### config.mk
export PLATFORM = asap7
export DESIGN_NAME = nrs_cinit_gen
export DESIGN_NICKNAME = d
export VERILOG_FILES = /design/src/rtl/nrs_cinit_gen.sv
export SDC_FILE = /design/constraint.sdc
export NUM_CORES = 1
export LEC_CHECK = 0
export ABC_AREA = 1
export BUFFER_PORTS_ARGS = -buffer_cell BUFx2_ASAP7_75t_R
export CAP_MARGIN = 20
export CORE_ASPECT_RATIO = 1.5
export CORE_MARGIN = 3
export CORE_UTILIZATION = 50
export CORNER = BC
export DETAILED_ROUTE_END_ITERATION = 8
export GPL_TIMING_DRIVEN = 0
export PLACE_DENSITY = 0.7
export SLEW_MARGIN = 40
export SYNTH_ARGS = -nofsm -noshare
export SYNTH_HDL_FRONTEND = slang
export SYNTH_SLANG_ARGS = --single-unit
### constraint.sdc
# times in ps, capacitances in fF
create_clock -name clk -period 650 [get_ports clk]
set_input_delay 130 -clock clk [delete_from_list [all_inputs] [get_ports clk]]
set_output_delay 130 -clock clk [all_outputs]
set_load 2 [all_outputs]
### src/rtl/nrs_cinit_gen.sv
// NRS scrambling-seed generator: c_init = 2^10*(7(ns+1)+l+1)*(2N+1) + 2N+1,
// computed per request with a sequential shift-add multiplier.
module nrs_cinit_gen #(
    parameter int NS_W    = 5,
    parameter int NID_W   = 9,
    parameter int L_W     = 3,
    parameter int NS_MAX  = 19,
    parameter int L_MAX   = 6,
    parameter int CINIT_W = 31
) (
    input  logic               clk,
    input  logic               rst,
    input  logic               start,
    input  logic [NS_W-1:0]    ns_in,
    input  logic [L_W-1:0]     l_in,
    input  logic [NID_W-1:0]   n_cell_id,
    output logic               busy,
    output logic [CINIT_W-1:0] cinit,
    output logic               valid,
    output logic               err
);

    localparam int MW    = NID_W + 1;
    localparam int A_MAX = 7 * (NS_MAX + 1) + L_MAX + 1;
    localparam int A_W   = $clog2(A_MAX + 1);
    localparam int P_W   = A_W + MW;
    localparam int CNT_W = $clog2(MW);

    localparam logic [NS_W-1:0]  NS_MAX_V = NS_MAX[NS_W-1:0];
    localparam logic [L_W-1:0]   L_MAX_V  = L_MAX[L_W-1:0];
    localparam logic [CNT_W-1:0] CNT_LAST = CNT_W'(MW - 1);

    typedef enum logic [1:0] {IDLE, MULT, ADD, DONE} state_t;

    state_t           state;
    logic [A_W-1:0]   a;
    logic [MW-1:0]    b;
    logic [P_W-1:0]   acc;
    logic [CNT_W-1:0] cnt;
    logic             legal;

    // 7(ns+1) formed as 8(ns+1)-(ns+1); wrap-around in A_W bits cancels out
    function automatic logic [A_W-1:0] symbol_term(input logic [NS_W-1:0] ns,
                                                   input logic [L_W-1:0]  l);
        logic [A_W-1:0] ns1;
        ns1 = A_W'(ns) + A_W'(1);
        return (ns1 << 3) - ns1 + A_W'(l) + A_W'(1);
    endfunction

    function automatic logic [P_W-1:0] partial(input logic [A_W-1:0]   op_a,
                                               input logic [MW-1:0]    op_b,
                                               input logic [CNT_W-1:0] bit_idx);
        return op_b[bit_idx] ? (P_W'(op_a) << bit_idx) : '0;
    endfunction

    function automatic logic [CINIT_W-1:0] final_sum(input logic [P_W-1:0] prod,
                                                     input logic [MW-1:0]  op_b);
        return CINIT_W'({prod, 10'd0}) + CINIT_W'(op_b);
    endfunction

    always_comb legal = (ns_in <= NS_MAX_V) && (l_in <= L_MAX_V);

    always_ff @(posedge clk or posedge rst) begin
        if (rst) begin
            state <= IDLE;
            busy  <= 1'b0;
            valid <= 1'b0;
            err   <= 1'b0;
            cinit <= '0;
            acc   <= '0;
            cnt   <= '0;
            a     <= '0;
            b     <= '0;
        end else begin
            valid <= 1'b0;
            err   <= 1'b0;
            case (state)
                IDLE, DONE: begin
                    state <= IDLE;
                    if (start) begin
                        if (legal) begin
                            a     <= symbol_term(ns_in, l_in);
                            b     <= {n_cell_id, 1'b1};
                            acc   <= '0;
                            cnt   <= '0;
                            busy  <= 1'b1;
                            state <= MULT;
                        end else begin
                            err <= 1'b1;
                        end
                    end
                end
                MULT: begin
                    acc <= acc + partial(a, b, cnt);
                    cnt <= cnt + CNT_W'(1);
                    if (cnt == CNT_LAST) begin
                        state <= ADD;
                    end
                end
                ADD: begin
                    cinit <= final_sum(acc, b);
                    busy  <= 1'b0;
                    valid <= 1'b1;
                    state <= DONE;
                end
                default: begin
                    busy  <= 1'b0;
                    state <= IDLE;
                end
            endcase
        end
    end

endmodule

==> metrics.md, run 1 <==
| Metric | Value |
|---|---|
| Status | completed |
| Crit path top cell by count | FAx1 |
| Final setup vio count | 0 |
| Top_reg_cell synth | DFFASRHQNx1 |
| DRT iter0 DRCs | 103 |
| First-pass GRT wire length | 3080 um |
| Antenna cells | 0 |
| H-tree depth | 3 |
| Startpoint types | primary input |
| CTS Hold Bufs | 0 |
| DR pass1 iterations | 4 |
| Fin Clk Skew | 4.40 ps |
| Critical path, cell by cell | BUFx2 -> XOR2x2 -> XOR2x2 -> INVx1 -> AND2x2 -> FAx1 -> FAx1 -> FAx1 -> FAx1 -> INVx1 -> MAJx2 -> XOR2x2 -> AO21x1 |
| TNS Setup | 0 ps |
| Vias in the first global route | 6080 |
| Die ar. | 383 sq um |
| # DRC | 0 |
| Final hold vios | 0 |
| Final period utilization | 0.584 |
| Max Clock Freq | 2630 MHz |
| Crit end category | flip-flop |
| Max cap viols | 0 |
| Worst hold path class | reg -> reg |
| Layout Cells excl Fill | 1012 |
| CTS tree | done |
| Seq/Total Area, Yosys | 0.305 |
| Asr flop ratio synth | 1.00 |
| Commonest cells after routing, fill and taps aside | INVx1, NOR2x1, NAND2x1 |
| Routed Wire Length | 1930 um |
| Via count | 6294 |
| Remaining antenna violation count | 0 |
| Buffers on Ports | 49 |
| YS warnings | 1 |
| Final nets | 911 |
| Worst relative slew slack | 0.752 |
| Core area | 178 sq um |
| Num CTS Buffers | 9 |
| Global placer's final weighted congestion | 0.554 |
| Slowest cell on crit path | XOR2x2 |
| Area leader, netlist | DFFASRHQNx1 |
| Post-synth top area share | 0.305 |
| Fill count | 1067 |
| Leakage dissipation | 54.7 nW |
| CTS max path bufs | 2 |
| VDD IR max | 4.88 mV |
| Largest net degree at the start of global routing | 29 |
| Hpwl dp | 1650 um |
| Distinct cells, synth | 35 |
| Die Y | 22.5 um |
| Bufs and invs on worst path | 3 |
| Placed Cells | 996 |
| Crit path DAT | 415 ps |
| Least-Margin Pin Slew | 79.3 ps |
| Power Density | 13100 nW/um^2 |
| Routed vias/inst | 6.22 |
| Worst-path clk slew | 21 ps |
| Share of cells above drive strength 1 | 0.189 |
| Starting density of the core | 0.511 |
| Boundary Pins | 54 |
| RSZ-0062 raised after global routing | false |
| CTS resizes | 0 |
| # rows | 60 |
| Multi-input logic area | 54.0 sq um |
| Yosys reg bits | 73 |
| Worst path required time | 686 ps |
| Reg area | 27.7 sq um |
| Root buf cell | BUFx4 |
| Mean Syn Cell Area | 0.121 sq um |
| Clock Latency Late Sink | 51 ps |
| Cell area after synthesis | 90.8 sq um |
| Worst Path Class, Setup | in -> reg |
| Max Slew Vio Count | 0 |
| Final Core Density | 0.586 |
| Tmin final | 380 ps |
| Postcts setup bufs | 0 |
| Total gr overflow | 0 |
| Most common cell after layout, fill and taps aside | INVx1 |
| Avg WL per Cell | 1.90 um |
| Worst-path fanout max | 7 |
| Area delta synth->final | 14.6% |
| Clock tree sinks | 73 |
| Largest stage delay, worst path | 33 ps |
| Critical path's top delay family | adder cells |
| Die width | 17 um |
| Mapped Cells | 751 |
| Total track usage | 0.0618 |
| Area contributors post-synth | DFFASRHQNx1, OAI21x1, NOR2x1 |
[final timing paths]
kind	slack, ps	end	startpoint	cells after the start
worst max-delay path	270	a[7]$_DFFE_PP0P_	ns_in[0]	13
worst min-delay path	44	acc[9]$_DFFE_PP0P_	acc[9]$_DFFE_PP0P_	1
worst max register to register	317	acc[13]$_DFFE_PP0P_	cnt[2]$_DFFE_PP0P_	15
worst min register to register	44	acc[9]$_DFFE_PP0P_	acc[9]$_DFFE_PP0P_	1
max in group asynchronous	508	cinit[24]$_DFFE_PP0P_	rst	3
min in group asynchronous	84	valid$_DFF_PP0_	rst	2
[flip-flops by register name, indices dropped and copies added (netlist names)]
name   flops
a          8
acc       18
b         10
busy       1
cinit     28
cnt        4
err        1
state      2
valid      1
[metrics by stage]
stage	total power (W)	hold WS, ps	instance area [sq um]	setup WS [ps]
floorplan	0.00113	42.0	94.0	230
global placement	0.00124	44.0	101	221
detailed placement	0.00125	43.9	102	219
CTS	0.00137	44.2	104	271
global route	0.00141	45.7	104	262
finish	0.00136	44.2	104	270
[layer usage]
metal | global-route usage | routed length [um] | share of wire | up-vias
M1 | - | - | - | 2552
M7 | 0 | 0 | 0 | -
M2 | 0.111 | 616 | 0.32 | 3530
M6 | 0 | 0 | 0 | 0
M3 | 0.147 | 1110 | 0.58 | 182
M5 | 0.0116 | 37 | 0.019 | 0
M4 | 0.0251 | 163 | 0.085 | 30
[synth_stat cells (all sizes together), types with 7 or more instances]
cell and count:
AO21 56, AND3 20, NAND3 17, DFFASRHQN 73, XOR2 23, BUF 31, INV 137, OAI21 81
NOR2 108, AOI21 59, AO32 7, AND2 17, NAND2 94
[area by class of cell]
| type | count | share of cell area |
|---|---|---|
| Timing Repair Buffer | 51 | 0.0405 |
| Sequential cell | 73 | 0.266 |
| Clock inverter | 7 | 0.0128 |
| Multi-Input combinational cell | 508 | 0.519 |
| Clock buffer | 9 | 0.00883 |
| Tap cell | 120 | 0.0337 |
| Buffer | 31 | 0.0280 |
| Tie cell | 76 | 0.0320 |
| Inverter | 137 | 0.0590 |
[kinds of logic (layout without fill, tap and decap cells)]
group | after synthesis | in the layout | synth area share
compound gates | 212 | 212 | 0.255
fa+ha+maj | 6 | 6 | 0.0119
xor+xnor | 26 | 26 | 0.0459
buf+inv | 168 | 235 | 0.0994
flops | 73 | 73 | 0.305
other cells | 2 | 76 | 0.000964
simple gates | 264 | 264 | 0.281
[report_power, final]
| part | internal (W) | leakage [nW] | switching, W | total (W) |
|---|---|---|---|---|
| clock | 0.0000419 | 1.24 | 0.0000750 | 0.000117 |
| sequential | 0.000238 | 7.97 | 0.0000630 | 0.000301 |
| combinational | 0.000340 | 45.5 | 0.000603 | 0.000943 |
Note: power is estimated with default switching activity, not from simulation.
==> run 2: changes to the inputs <==
Settings changed: ABC_AREA 1 to 0, PLACE_DENSITY 0.7 to 0.71.
Clock period 650 ps to 370 ps, I/O delays scaled along.
==> run 2 against run 1 <==
Sequential cell count unchanged. Total power is 110% higher. Clock power up 82%. Clock skew is 0.12 ps higher. Design area decreased by 11%. Hold slack got worse by 16 ps. Via count shrank 3.7%. Largest power group unchanged. Die area shrank 8.7%. Count of clock-buffer cells in the layout increased by 1. Area after synthesis shrank 12%.
==> metrics.md, run 2 <==
| Metric | Value |
|---|---|
| First-pass GRT wire length | 2830 um |
| Worst-path clk slew | 22 ps |
| Die ar. | 349 sq um |
| Area delta synth->final | 17.0% |
| Largest stage delay, worst path | 43 ps |
| Routed vias/inst | 7.05 |
| Critical path, cell by cell | BUFx4f -> INVx1 -> AND2x2 -> AO32x1 -> OA31x2 -> XNOR2x2 -> AND5x2 -> AO211x2 -> AO21x1 -> AO221x1 -> XOR2x2 -> AND3x1 -> AO21x2 |
| Remaining antenna violation count | 0 |
| TNS Setup | 0 ps |
| Total track usage | 0.0624 |
| Fin Clk Skew | 4.52 ps |
| Final setup vio count | 0 |
| Worst Path Class, Setup | reg -> reg |
| Mean Syn Cell Area | 0.132 sq um |
| Hold WS | 27.8 ps |
| Worst-path fanout max | 9 |
| Wire length on M3 | 1040 um |
| Die width | 16.3 um |
| # rows | 56 |
| Avg WL per Cell | 2.15 um |
| M2 wire length | 573 um |
| Power Density | 30600 nW/um^2 |
| Startpoint types | flip-flop |
| Largest net degree at the start of global routing | 35 |
| Max Slew Vio Count | 0 |
| Share of cells above drive strength 1 | 0.403 |
| YS warnings | 1 |
| Placed Cells | 836 |
| Post-synth top area share | 0.348 |
| Clock Latency Late Sink | 50 ps |
| Slowest cell on crit path | DFFASRHQNx1 |
| Total gr overflow | 0 |
| Crit end category | flip-flop |
| Worst r2r src | cnt[2]$_DFFE_PP0P_ |
| Top_reg_cell synth | DFFASRHQNx1 |
| Fin worst setup slack | 3.25 ps |
| Area leader, netlist | DFFASRHQNx1 |
| Pwr Total | 0.00284 W |
| Clock tree sinks | 73 |
| Fill count | 898 |
| DR pass1 iterations | 4 |
| Max reg flops | 28 |
| Layout Cells excl Fill | 859 |
| Worst relative slew slack | 0.678 |
| Die Y | 21.4 um |
| Reg-to-reg endpoint | acc[15]$_DFFE_PP0P_ |
| Multi-input logic area | 45.4 sq um |
| Commonest cells after routing, fill and taps aside | BUFx2, DFFASRHQNx1, TIEHIx1 |
| Status | completed |
| Highest Signal Layer | M5 |
| Distinct cells, synth | 47 |
| Core area | 155 sq um |
| CTS tree | done |
| Vias in the first global route | 5472 |
| Worst path required time | 406 ps |
| Routed Wire Length | 1840 um |
| Crit path DAT | 402 ps |
| DRT iter0 DRCs | 164 |
| # DRC | 0 |
| Seq/Total Area, Yosys | 0.348 |
| Cell area after synthesis | 79.4 sq um |
| Top-count cell post-synth | DFFASRHQNx1 |
| VDD IR max | 10.3 mV |
| Worst slack, placed | -3.64 ps |
| Worst R2R Path Depth | 13 |
| Final nets | 766 |
| Most common cell after layout, fill and taps aside | BUFx2 |
| Mapped Cells | 600 |
| Leakage dissipation | 51.2 nW |
| Most flop-heavy register | cinit |
| Top cells by count, synth | DFFASRHQNx1, INVx1, OA21x2 |
| Yosys reg bits | 73 |
| Global placer's final weighted congestion | 0.592 |
| Hpwl dp | 1490 um |
| Boundary Pins | 54 |
| Buffers on Ports | 48 |
| Antenna cells | 0 |
| Biggest regs | cinit x28, acc x18, b x10 |
| Reg area | 27.7 sq um |
| Starting density of the core | 0.512 |
| Root buf cell | BUFx4 |
| Via count | 6058 |
| Worst hold path class | in -> async |
| Final hold vios | 0 |
| Asr flop ratio synth | 1.00 |
| Num CTS Buffers | 9 |
| Least-Margin Pin Slew | 103 ps |
| Tmin final | 367 ps |
| Final period utilization | 0.991 |
| Max cap viols | 0 |
| Max Clock Freq | 2730 MHz |
| CTS max path bufs | 2 |
| M4 wire len | 165 um |
| R2R Setup Slk | 3 ps |
| CTS Hold Bufs | 0 |
| H-tree depth | 3 |
| Area contributors post-synth | DFFASRHQNx1, OA21x2, NAND2x1 |
run 2: cell count changes after synthesis, moves of 14 or more:
cell,before,now
OA211x2,0,20
OR3x1,2,31
OAI21x1,81,15
XNOR2x2,3,27
NAND2x1,85,53
AO21x1,56,36
XOR2x2,23,9
AND2x2,17,31
OA21x2,3,66
NAND3x1,16,2
INVx1,131,72
AOI21x1,59,8
NOR2x1,104,15
run 2: critical path, delay by kind of cell (launching register included):
kind                      cells  cell delay [ps]
buffers and inverters         2               47
DFF                           1               43
xor gates and xnor gates      2               57
AOI/OAI and AO/OA             6              131
and+or+nand+nor               3               72
run 2: worst max-delay path by stage:
stage / depth (start not counted) / from / slack [ps] / endpoint
floorplan: 14 / ns_in[0] / 9 / a[7]$_DFFE_PP0P_
global placement: 14 / ns_in[0] / -0.2 / a[7]$_DFFE_PP0P_
detailed placement: 14 / ns_in[0] / -4 / a[7]$_DFFE_PP0P_
CTS: 14 / cnt[0]$_DFFE_PP0P_ / 0.5 / acc[15]$_DFFE_PP0P_
global route: 14 / cnt[1]$_DFFE_PP0P_ / -0.07 / acc[15]$_DFFE_PP0P_
finish: 13 / cnt[2]$_DFFE_PP0P_ / 3 / acc[15]$_DFFE_PP0P_
run 2: metal layers:
metal,GRT usage,up-vias
M7,0,-
M6,0,0
M5,0.0190,0
M4,0.0207,53
M3,0.147,356
M2,0.111,3391
M1,-,2258
run 2: power by group:
group	switching [W]	internal, W
Sequential	0.0000961	0.000478
Clock	0.000124	0.0000894
Combinational	0.00102	0.00104
run 2: per-stage QoR:
step	area [sq um]	util
2_1_floorplan	82.7	-
3_3_place_gp	89.4	0.576
3_5_place_dp	90.1	0.581
4_1_cts	92.3	0.595
5_1_grt	92.9	0.599
6_report	92.9	0.599
run 2: area by class of cell:
type	instances	area share
sequential	73	0.298
timing repair buffer	57	0.0512
clock inverter	6	0.0110
tap	112	0.0352
multi-input combinational	415	0.489
tie	76	0.0358
buffer	36	0.0320
clock buffer	10	0.0124
inverter	74	0.0358
run 2: cell families (layout without fill, tap and decap cells):
group,Yosys count,count (layout),synth area share
compound gates,193,193,0.274
xor+xnor,38,38,0.0771
fa+ha+maj,10,10,0.0202
buf+inv,110,183,0.0789
flops,73,73,0.348
other cells,2,76,0.00110
simple gates,174,174,0.200
run 2: timing repair:
| item | 4_1_cts | 5_1_grt |
|---|---|---|
| setup buffers | 0 | 7 |
| gates resized for setup | 0 | 1 |
| setup endpoints to repair | 0 | 4 |
==> run 3: changes to the inputs <==
==> constraint.sdc (replaced) <==
# times in ps, capacitances in fF
create_clock -name clk -period 340 [get_ports clk]
set_input_delay 68 -clock clk [delete_from_list [all_inputs] [get_ports clk]]
set_output_delay 68 -clock clk [all_outputs]
set_load 5 [all_outputs]
==> run 3 against run 2 <==
Clock skew decreased by 0.32 ps. Sequential power increased by 8.5%. Total power increased by 10%. Critical path type unchanged. Register-to-register slack got worse by 19 ps. Largest power group unchanged. Utilization decreased by 0.36 points. The run now ends with negative setup slack unresolved. Worst setup slack got worse by 19 ps. Hold slack improved by 1.3 ps. Design area decreased by 0.60%.
==> metrics.md, run 3 (synthesis results as in run 2) <==
| Metric | Value |
|---|---|
| Biggest regs | cinit x28, acc x18, b x10 |
| Die ar. | 349 sq um |
| CTS max path bufs | 2 |
| Max cap viols | 0 |
| TNS Setup | -51.8 ps |
| # rows | 56 |
| R2R Setup Slk | -15 ps |
| Clock Latency Late Sink | 49 ps |
| CTS tree | done |
| Routed vias/inst | 6.93 |
| Most flop-heavy register | cinit |
| Remaining antenna violation count | 0 |
| Final period utilization | 1.05 |
| Slowest cell on crit path | DFFASRHQNx1 |
| DR pass1 iterations | 4 |
| Worst R2R Path Depth | 13 |
| Worst hold path class | in -> reg |
| VDD IR max | 11.6 mV |
| Max Slew Vio Count | 0 |
| Status | finished, violations left |
| H-tree depth | 3 |
| Antenna cells | 0 |
| Commonest cells after routing, fill and taps aside | BUFx2, DFFASRHQNx1, TIEHIx1 |
| Share of cells above drive strength 1 | 0.405 |
| Placed Cells | 836 |
| M2 wire length | 575 um |
| CP Capture Point | acc[15]$_DFFE_PP0P_ |
| DRT iter0 DRCs | 138 |
| Hold Startpoint | start |
| Max Clock Freq | 2810 MHz |
| First-pass GRT wire length | 2850 um |
| Fin worst setup slack | -15.5 ps |
| Fin Clk Skew | 4.20 ps |
| Clock tree sinks | 73 |
| Worst path required time | 376 ps |
| Global placer's final weighted congestion | 0.579 |
| Root buf cell | BUFx4 |
| RSZ-0062 raised after global routing | true |
| Avg WL per Cell | 2.15 um |
| Max reg flops | 28 |
| Largest stage delay, worst path | 50 ps |
| Least-Margin Pin Slew | 102 ps |
| # DRC | 0 |
| Worst-path clk slew | 21 ps |
| Final hold vios | 0 |
| Num CTS Buffers | 9 |
| Critical path, cell by cell | BUFx6f -> BUFx4f -> OA211x2 -> AO21x1 -> AO22x2 -> OA211x2 -> AO221x1 -> AO211x2 -> AO21x1 -> AO221x1 -> XOR2x2 -> AND3x1 -> AO21x2 |
| Worst r2r src | cnt[1]$_DFFE_PP0P_ |
| Pwr Total | 0.00313 W |
| Reg-to-reg endpoint | acc[15]$_DFFE_PP0P_ |
| Worst-path fanout max | 10 |
| Starting density of the core | 0.512 |
| Buffers on Ports | 48 |
| Routed Wire Length | 1850 um |
| Crit path DAT | 392 ps |
| Failing checks | negative setup slack |
| Wire length on M3 | 1060 um |
| Final nets | 765 |
| M4 wire len | 142 um |
| Crit. Startpoint | cnt[1]$_DFFE_PP0P_ |
| Layout Cells excl Fill | 857 |
| Worst relative slew slack | 0.681 |
| Final setup vio count | 5 |
| Startpoint types | flip-flop |
| Most common cell after layout, fill and taps aside | BUFx2 |
| Area delta synth->final | 16.3% |
| Total gr overflow | 0 |
| Power Density | 33900 nW/um^2 |
| Crit end category | flip-flop |
| Worst slack, placed | -22.6 ps |
| Via count | 5943 |
| Vias in the first global route | 5564 |
| Tmin final | 355 ps |
| Leakage dissipation | 51.1 nW |
| Die width | 16.3 um |
| Total track usage | 0.0626 |
| Largest net degree at the start of global routing | 38 |
| Core area | 155 sq um |
| Hpwl dp | 1500 um |
| Die Y | 21.4 um |
| Worst Path Class, Setup | reg -> reg |
| Boundary Pins | 54 |
## run 3: cell count changes in the layout (fill, tap and decap cells not counted), sizes merged
cell,previous run,this run
CKINVDC,2,0
## run 3: timing repair
action	4_1_cts	5_1_grt
setup endpoints to repair	4	6
hold endpoints to repair	0	0
setup buffers	6	1
gates resized for setup	2	1
hold buffers	0	0
pin swaps	12	1
## run 3: how the worst min path moves through the flow
stage / endpoint / slack [ps] / depth (start not counted)
CTS: err$_DFF_PP0_ / 29 / 2
global placement: busy$_DFFE_PP0P_ / 39 / 1
detailed placement: busy$_DFFE_PP0P_ / 39 / 1
global route: err$_DFF_PP0_ / 27 / 2
finish: err$_DFF_PP0_ / 29 / 2
floorplan: busy$_DFFE_PP0P_ / 37 / 1
## run 3: power by group
| group | leakage (nW) | switching [W] | internal (W) |
|---|---|---|---|
| clock network | 1.13 | 0.000119 | 0.0000872 |
| registers | 8.24 | 0.000103 | 0.000520 |
| logic | 41.8 | 0.00118 | 0.00112 |
| total | 51.1 | 0.00140 | 0.00173 |
## run 3: stage by stage
step	hold slack (ps)	cell area, sq um	util
after floorplan	37.1	82.8	-
after global placement	38.6	89.6	0.578
after detailed placement	38.7	90.3	0.582
after CTS	28.8	92.2	0.594
after global routing	27.1	92.3	0.595
final	29.1	92.3	0.595
## run 3: routing by layer
| layer | global-route usage | share of wire |
|---|---|---|
| M6 | 0 | 0 |
| M3 | 0.150 | 0.57 |
| M5 | 0.0191 | 0.037 |
| M4 | 0.0204 | 0.077 |
| M7 | 0 | 0 |
| M2 | 0.109 | 0.31 |
## run 3: layout make-up
type	instances	area, sq um
fillers	842	62.8
multi-input cells	415	45.6
flip-flops and latches	73	27.7
repair buffers	57	4.75
inverters	74	3.34
tie cells	76	3.32
well taps	112	3.27
plain buffers	35	2.90
clock buffers	11	1.17
clock inverters	4	0.335
## run 3: critical path, delay by kind of cell, from the launching register on
kind | cells | cell delay [ps]
compound gates | 9 | 202
xor+xnor | 1 | 28
buf+inv | 2 | 41
flops | 1 | 50
simple gates | 1 | 18
